==> config.mk <==
export PLATFORM = ihp-sg13g2
export DESIGN_NAME = ppb_input_conditioner
export DESIGN_NICKNAME = d
export VERILOG_FILES = /design/src/rtl/ppb_input_conditioner.sv
export SDC_FILE = /design/constraint.sdc
export NUM_CORES = 2
export LEC_CHECK = 0
export BUFFER_PORTS_ARGS = -buffer_cell sg13g2_buf_2
export CAP_MARGIN = 20
export CORE_MARGIN = 17
export CORE_UTILIZATION = 50
export CTS_CLUSTER_SIZE = 7
export DETAILED_ROUTE_END_ITERATION = 8
export GPL_TIMING_DRIVEN = 0
export HOLD_SLACK_MARGIN = 0.12
export PLACE_DENSITY = 0.68
export SLEW_MARGIN = 5
export SYNTH_ARGS = -nofsm -noshare
export SYNTH_HDL_FRONTEND = slang
export SYNTH_SLANG_ARGS = --single-unit
==> constraint.sdc <==
create_clock -name clk -period 34 [get_ports clk]
set_input_delay 3.4 -clock clk [delete_from_list [all_inputs] [get_ports clk]]
set_output_delay 3.4 -clock clk [all_outputs]
set_load 0.02 [all_outputs]
==> src/rtl/ppb_input_conditioner.sv <==
// -----------------------------------------------------------------------------
// ppb_input_conditioner
//
// Panel-side front end of the PPB link. Every raw panel bit is synchronised
// into the clock domain and debounced. Level bits are presented as clean
// debounced levels. Momentary bits (PULSE_MASK set) become one-cycle pulses on
// each debounced press. The output vector keeps the [0:N_IN-1] bit order that
// the PPB mapping block consumes.
//
// Ports
//   clk            system clock, all state on the rising edge
//   reset          asynchronous, active-high reset
//   raw_inputs     [0:N_IN-1] unsynchronised panel levels
//   device_inputs  [0:N_IN-1] conditioned vector to the PPB mapping
//   input_changed  one-cycle strobe: some level bit changed on the previous edge
// -----------------------------------------------------------------------------
module ppb_input_conditioner #(
   parameter int               N_IN            = 60,
   parameter int               SYNC_STAGES     = 2,
   parameter int               DEBOUNCE_CYCLES = 100000,
   // Index 0 is the MSB, so vector index i sits at numeric bit N_IN-1-i.
   // The default marks clk_step (index 1) and AR_load (index 13).
   parameter logic [0:N_IN-1]  PULSE_MASK      = (N_IN'(1) << (N_IN - 2)) |
                                                 (N_IN'(1) << (N_IN - 14))
) (
   input  logic              clk,
   input  logic              reset,
   input  logic [0:N_IN-1]   raw_inputs,
   output logic [0:N_IN-1]   device_inputs,
   output logic              input_changed
);

   localparam int               CNT_W    = $clog2(DEBOUNCE_CYCLES + 1);
   localparam logic [CNT_W-1:0] CNT_LAST = CNT_W'(DEBOUNCE_CYCLES - 1);

   logic [0:N_IN-1]  sync_q [SYNC_STAGES];
   logic [0:N_IN-1]  sync_out;
   logic [0:N_IN-1]  stable;
   logic [0:N_IN-1]  stable_d;
   logic [0:N_IN-1]  pulse_q;
   logic [CNT_W-1:0] cnt_q [N_IN];

   // Plain flop chain: nothing may sit between the synchroniser stages.
   always_ff @(posedge clk or posedge reset) begin
      if (reset) begin
         for (int k = 0; k < SYNC_STAGES; k++) begin
            sync_q[k] <= '0;
         end
      end else begin
         // NOTE: sequential state uses non-blocking assignments so every stage
         // samples the value its predecessor held before this edge.
         sync_q[0] <= raw_inputs;
         for (int k = 1; k < SYNC_STAGES; k++) begin
            sync_q[k] <= sync_q[k-1];
         end
      end
   end

   assign sync_out = sync_q[SYNC_STAGES-1];

   // Per-bit debouncer: a new level is accepted only after it has differed
   // from the stable level for DEBOUNCE_CYCLES consecutive edges. Any return
   // to the stable level clears the count, and the count is cleared again at
   // acceptance, so it never wraps.
   always_ff @(posedge clk or posedge reset) begin
      if (reset) begin
         stable <= '0;
         // NOTE: the counter array is reset on purpose; a debounce that was in
         // progress when reset hit must not complete after release.
         for (int i = 0; i < N_IN; i++) begin
            cnt_q[i] <= '0;
         end
      end else begin
         for (int i = 0; i < N_IN; i++) begin
            if (sync_out[i] == stable[i]) begin
               cnt_q[i] <= '0;
            end else if (cnt_q[i] == CNT_LAST) begin
               stable[i] <= sync_out[i];
               cnt_q[i]  <= '0;
            end else begin
               cnt_q[i] <= cnt_q[i] + CNT_W'(1);
            end
         end
      end
   end

   // stable_d is the debounced level one edge late; comparing it with stable
   // gives the edge detection for both the press pulses and the change strobe.
   always_ff @(posedge clk or posedge reset) begin
      if (reset) begin
         stable_d      <= '0;
         pulse_q       <= '0;
         input_changed <= 1'b0;
      end else begin
         stable_d      <= stable;
         pulse_q       <= stable & ~stable_d & PULSE_MASK;
         input_changed <= |((stable ^ stable_d) & ~PULSE_MASK);
      end
   end

   assign device_inputs = (stable & ~PULSE_MASK) | pulse_q;

endmodule

==> ihp-sg13g2_excerpts/config.mk <==
# From ihp-sg13g2/config.mk (excerpt)
# A value set with ?= is a default, which the design's own settings replace.
export DONT_USE_CELLS += \
sg13g2_lgcp_1 \
sg13g2_sighold \
sg13g2_slgcp_1 \
sg13g2_dfrbp_2
export MIN_ROUTING_LAYER    ?= Metal2
export MAX_ROUTING_LAYER    ?= Metal5
==> ihp-sg13g2_excerpts/tech.lef <==
# From ihp-sg13g2/lef/sg13g2_tech.lef (excerpt)
LAYER Metal2
  TYPE ROUTING ;
  DIRECTION VERTICAL ;
  PITCH 0.48 ;
  WIDTH 0.20 ;
END Metal2
LAYER Metal3
  TYPE ROUTING ;
  DIRECTION HORIZONTAL ;
  PITCH 0.42 ;
  WIDTH 0.20 ;
END Metal3
LAYER Metal4
  TYPE ROUTING ;
  DIRECTION VERTICAL ;
  PITCH 0.48 ;
  WIDTH 0.20 ;
END Metal4
LAYER Metal5
  TYPE ROUTING ;
  DIRECTION HORIZONTAL ;
  PITCH 0.42 ;
  WIDTH 0.20 ;
END Metal5
# From ihp-sg13g2/lef/sg13g2_stdcell.lef (excerpt)
SITE CoreSite
  CLASS CORE ;
  SIZE 0.48 BY 3.78 ;
END CoreSite
==> ihp-sg13g2_excerpts/setRC.tcl <==
# From ihp-sg13g2/setRC.tcl (excerpt)
# Resistance in kohm and capacitance in pF, per um of wire. Final timing uses extracted values instead.
set_layer_rc -layer Metal2 -resistance 2.53519E-03 -capacitance 1.69121E-04
set_layer_rc -layer Metal3 -resistance 1.54329E-03 -capacitance 1.82832E-04
set_layer_rc -layer Metal4 -resistance 6.31424E-04 -capacitance 1.66454E-04
set_layer_rc -layer Metal5 -resistance 6.84051E-04 -capacitance 8.57431E-05
set_wire_rc -signal -resistance 2.07259E-03 -capacitance 1.73072E-04
set_wire_rc -clock -resistance 2.48603E-03 -capacitance 1.44812E-04
==> ihp-sg13g2_excerpts/cells.lib <==
/* Excerpt of the cell library that the flow read, with its values unchanged. Cells: for some kinds
   of gate, the type with the most instances after synthesis. It also covers part of the worst setup
   path after synthesis. Some of that path's arcs have their delay table, with only the index points
   near the path's slews and loads. Other cells, attributes and tables are omitted. */
/* ihp-sg13g2/lib/sg13g2_stdcell_typ_1p20V_25C.lib */
library (sg13g2_stdcell_typ_1p20V_25C) {
  delay_model : table_lookup;
  capacitive_load_unit (1,pf);
  leakage_power_unit : "1pW";
  time_unit : "1ns";
  voltage_unit : "1V";
  nom_temperature : 25;
  nom_voltage : 1.2;
  operating_conditions (sg13g2_stdcell_typ_1p20V_25C) {
    process : 1;
    temperature : 25;
    voltage : 1.2;
  }
  lu_table_template (TIMING_DELAY_7x7ds1) {
    variable_1 : input_net_transition;
    variable_2 : total_output_net_capacitance;
  }
  cell (sg13g2_buf_1) {
    area : 7.2576;
    cell_leakage_power : 110.317;
    pin (X) {
      direction : "output";
      function : "A";
      max_capacitance : 0.3;
      timing () {
        related_pin : "A";
        timing_sense : positive_unate;
        timing_type : combinational;
        cell_rise (TIMING_DELAY_7x7ds1) {
          index_1 ("0.0186, 0.0966");
          index_2 ("0.001, 0.0234, 0.039");
          values ( \
            "0.0497009, 0.115315, 0.158891", \
            "0.0829743, 0.149228, 0.192875" \
          );
        }
      }
    }
    pin (A) {
      direction : "input";
      capacitance : 0.00226339;
    }
  }
  cell (sg13g2_dfrbpq_1) {
    area : 48.9888;
    cell_leakage_power : 510.516;
    pin (Q) {
      direction : "output";
      function : "IQ";
      max_capacitance : 0.3;
      timing () {
        related_pin : "CLK";
        timing_sense : non_unate;
        timing_type : rising_edge;
        cell_rise (TIMING_DELAY_7x7ds1) {
          index_1 ("0.0186, 0.0966");
          index_2 ("0.001, 0.0234, 0.039");
          values ( \
            "0.156312, 0.221556, 0.264872", \
            "0.193883, 0.259702, 0.303134" \
          );
        }
      }
    }
    pin (CLK) {
      direction : "input";
      capacitance : 0.00276968;
    }
    pin (D) {
      direction : "input";
      capacitance : 0.00141962;
    }
    pin (RESET_B) {
      direction : "input";
      capacitance : 0.00508666;
    }
    ff (IQ,IQN) {
      clear : "RESET_B'";
      clocked_on : "CLK";
      next_state : "D";
    }
  }
  cell (sg13g2_nor2_1) {
    area : 7.2576;
    cell_leakage_power : 82.9235;
    pin (Y) {
      direction : "output";
      function : "!(A+B)";
      max_capacitance : 0.3;
    }
    pin (A) {
      direction : "input";
      capacitance : 0.00304068;
    }
    pin (B) {
      direction : "input";
      capacitance : 0.00291906;
    }
  }
  cell (sg13g2_xnor2_1) {
    area : 14.5152;
    cell_leakage_power : 194.767;
    pin (Y) {
      direction : "output";
      function : "!(A^B)";
      max_capacitance : 0.3;
    }
    pin (A) {
      direction : "input";
      capacitance : 0.00562179;
    }
    pin (B) {
      direction : "input";
      capacitance : 0.00508831;
    }
  }
}
After elaboration in Yosys (flattened, before gate mapping)
Index checks and enable logic that the tools add are counted.

word-level totals
  flip-flop bits (word level) = 1263
  logic and storage cells = 550
  output and inout port bits = 61

cells by class
  reductions and logical operators = 61
  bitwise logic cells = 64
  $add $sub $neg = 60
  equal/unequal tests = 120
  multiplexer cells = 120

operator list
  operator                                       number
  2-to-1 mux 17 bit                              120
  adder 17 x 1 -> 17 bit, second input constant  60
  equality test 17 bit, second input constant    60
  AND reduction 2 bit                            60
  equality test 1 bit                            60
  inverter 1 bit                                 60
  OR 60 x 59 -> 60 bit                           1
  XOR 60 bit                                     1
  AND 59 bit                                     1
  inverter 59 bit                                1
  OR reduction 58 bit                            1

Depth between registers and ports, before layout
  depth in word-level cells = 3
  depth in mapped cells = 7

Least setup slack after synthesis
No wires, ideal clock.

  kind = register to output
  start point = register stable[10] in the netlist's numbering
  end point = output device_inputs[10] in the netlist's numbering
  path buffers = 1
  cell stages (with the launch flop) = 2
  arrival time = 0.329 ns
  data required time = 30.600 ns
  slack = 30.271 ns
  path through = dfrbpq_1 > buf_1

between the ends
  cells in the longest elaborated chain, start to end = 1

ends and longest elaborated chain
  what                               line  source
  from (decl)                        38    logic [0:N_IN-1] stable;
  from (signal, indexed assignment)  78    stable[i] <= sync_out[i];
  OR 60 x 59 -> 60 bit               101   assign device_inputs = (stable & ~PULSE_MASK) | pulse_q;
  to (decl)                          29    output logic [0:N_IN-1] device_inputs,

No other way between the ends.

Use of the excerpt's cells after synthesis
instances and area
  cell              number  area of all instances (µm²)
  dfrbpq_1          1263    61872.9
  nor2_1            883     6408.5
  xnor2_1           640     9289.7
  buf_1             455     3302.2
  other types (25)  3489    38153.2
  all cells         6730    119026.5

Slew, load and delay along the worst setup path after synthesis
No wires, ideal clock.

launch
  kind = register to output
  launch clock arrival = 0.0000 ns

arcs
  cell      timing arc  transitions   input transition (ns)  output load (pF)  arc delay (ns)
  dfrbpq_1  CLK -> Q    rise -> rise  0.0000                 0.0178            0.1963
  buf_1     A -> X      rise -> rise  0.0818                 0.0200            0.1327

at the end point
  arrival time = 0.3290 ns
  data required time = 30.6000 ns
  slack = 30.2710 ns

==> key figures <==
Run status
  • Outcome: complete, but fails checks
  • Failing checks: max-fanout violations

Die
  • Die Width: 522 um
  • Core footprint: 236000 um2
  • Tap Count: 0
  • Total Die Area: 272000 um2
  • Die height: 522 um
  • # IOs: 123
  • Row Count: around 130
  • Initial Util: 0.505

Route
  • Wl on Metal2: 94200 um
  • Post-DR vias/cell: 5.98
  • DRC: 0
  • Metal4 wire len: 1640 um
  • 1st-iter DRT viols: 1624
  • First-pass DRT Iterations: 5
  • Antenna viol nets, final: 0
  • WL/cell: 22.6 um
  • WL Metal3: approximately 71000 um
  • Post-Route WL: about 170000 um
  • Via count: 44100

Layout
  • Area grow syn2layout: 11.8%
  • Antenna Cells: 0
  • Utilization after layout: 0.565
  • Commonest non-fill, non-tap cell in the layout: dfrbpq_1
  • Nets@finish: around 7400
  • Most frequent cells in the layout: dfrbpq_1 (1263), nor2_1 (883), buf_1 (738), xnor2_1 (640), buf_2 (554)
  • Final non-filler cell total: 7377
  • Post-route cell area: 133000 um2
  • Share of cells above drive strength 1: 0.171

Clocking
  • H-Tree Depth: 5
  • CTS max path bufs: 4
  • Post-CTS sizing: 0
  • CTS Root Cell: buf_16
  • Setup bufs post-CTS: 0
  • Clk sinks: about 1300
  • CTS tree: done
  • Clock latency on the worst-skew pair: around 0.44 ns
  • Clock Pin Slew Worst Setup and Hold Paths: 0.02 ns
  • Hold buffers post-CTS: 0
  • TritonCTS buffer count: 230

Job
  • Max cap viols: 0

Placement
  • GPL Wtd Cong: 0.471
  • Post-DP Area: 122000 um2
  • Number of port buffers: 122
  • Hpwl dp: 119000 um
  • # placed instances: 7135

Timing
  • Max-fanout violation count: 1
  • Relative slew slack: 0.726
  • Fin crit period: 4.97 ns
  • Final Hold Viols: 0
  • RSZ-0062 raised after global routing: no
  • F_max: 201 MHz
  • Worst Skew: 0.0147 ns
  • TNS Setup: 0 ns
  • Final Max Tran Viols: 0
  • Tightest Pin Transition: 0.686 ns
  • Fin crit share: 0.146
  • Final setup viols: 0

Synth
  • Top-area cell type share of the netlist area: 0.520
  • Syn Nets: 6792
  • Avg Synthesized Cell Area: 17.7 um2
  • Seq/Total Area, Yosys: 0.520
  • Largest area contributor in the netlist: dfrbpq_1
  • Gate Count Post-Synth: about 6700
  • Top area cells in the synthesized netlist: dfrbpq_1 (52%), xnor2_1 (7.8%), nor2_1 (5.4%)
  • Number of synthesized register bits: ~1300
  • Ys flop type: dfrbpq_1
  • Yosys warnings: 1
  • Distinct cells, synth: 29
  • Area of the mapped netlist: 119000 um2

GRT
  • Remaining global-route overflow: 0
  • Initial antenna violation count: 2
  • Largest net degree at the start of global routing: 17
  • First-pass GRT wire length: approximately 280000 um
  • Vias in the first global route: roughly 46000
  • GRT Overall Usage: 0.0785

Pwr
  • Sequential fraction of design power: 0.562
  • Clock share of power: 0.415
  • Comb pwr share: 0.024
  • Total Power: 3.63 mW
  • Power density cells: 27.3 nW/um2
  • Internal: 3.10 mW
  • VDD IR max: 622 uV
  • NetSw: roughly 530 uW
  • Leak Pwr: ~7300 nW
  • Sw Share: 0.146

Setup path
  • Crit-path max FO: 8
  • CP Data Arrival Time: ~5.2 ns
  • Critical Path End Type: asynchronous set/reset pin
  • Critical path type: in -> async
  • Worst EP required: 34.25 ns
  • CP Launch Type: input port

Worst hold path
  • Tightest Hold Check Type: reg -> reg
[metal layers]
metal   share of wire  global-route usage
Metal2           0.56               0.196
Metal4         0.0098            0.000106
Metal5       0.000018                   0
Metal3           0.43               0.125
[area by class of cell]
| type | count | area [um2] |
|---|---|---|
| timing repair buffer | 405 | 3160 |
| sequential | 1263 | 61900 |
| inverter | 213 | 1160 |
| fill | 12200 | 103000 |
| clock buffer | 241 | 10900 |
| multi-input combinational | 4021 | 43700 |
| clock inverter | 1 | 10.9 |
| buffer | 1233 | 12300 |
[worst paths after layout]
kind | from | to | slack, ns | cells past startpoint
max | reset | stable[15]$_DFFE_PP0P_ | 29.03 | 9
min | sync_q[93]$_DFF_PP0_ | sync_out[26]$_DFF_PP0_ | 0.19 | 0
max reg2reg | stable[37]$_DFFE_PP0P_ | input_changed$_DFF_PP0_ | 32.07 | 4
min reg2reg | sync_q[93]$_DFF_PP0_ | sync_out[26]$_DFF_PP0_ | 0.19 | 0
max in group clk | stable[4]$_DFFE_PP0P_ | device_inputs[4] | 29.60 | 2
min in group asynchronous | reset | cnt_q[696]$_DFF_PP0_ | 3.90 | 5
[power by group through the flow]
stage / Sequential [mW] / Clock, mW / Combinational (mW)
2_1_floorplan: 2.20 / 0 / 0.0609
3_3_place_gp: 2.25 / 0 / 0.0759
3_5_place_dp: 2.06 / 0 / 0.0865
4_1_cts: 2.04 / 1.52 / 0.0871
5_1_grt: 2.04 / 1.58 / 0.0954
6_report: 2.04 / 1.51 / 0.0854
[state kept, by name, summed over array words and instances (netlist names)]
name and cells:
stable 60, sync_out 60, cnt_q 1020, sync_q 60, pulse_q 2, stable_d 60
input_changed 1
[critical path: stages]
cell   delay (ns)
buf_2        0.06
inv_1        0.03
buf_1        0.31
buf_1        0.27
buf_1        0.22
buf_1        0.23
buf_1        0.19
buf_1        0.24
buf_1        0.26
[metrics by stage]
step / hold slack, ns / worst slack, ns
global route: 0.187 / 28.89
global placement: 0.184 / 0.533
floorplan: 0.184 / 9.26
finish: 0.190 / 29.03
CTS: 0.189 / 28.96
detailed placement: 0.184 / 28.41
[logic make-up after synthesis]
group,count (synthesis),share of synthesized area
mux,60,0.00915
compound gates,127,0.0143
flops,1263,0.520
xor+xnor,1013,0.124
buf+inv,1446,0.113
simple gates,2821,0.220
[cell usage after synthesis (2+ instances only)]
cell and count:
mux2_1 60, and2_1 27, nand4_1 343, nor4_1 193, buf_1 455, a21oi_1 2, buf_8 10, nand3_1 341
o21ai_1 5, xor2_1 373, nor2b_1 24, buf_2 432, nand2_1 205, a21o_1 58, nor2_1 883, nand2_2 53
inv_1 213, xnor2_1 640, buf_4 336, or4_1 37, and4_1 86, nand2b_1 39, or3_1 6, a221oi_1 62
nor4_2 62, dfrbpq_1 1263, nor3_1 449, or2_1 72
Power figures use the tool's default switching activity.
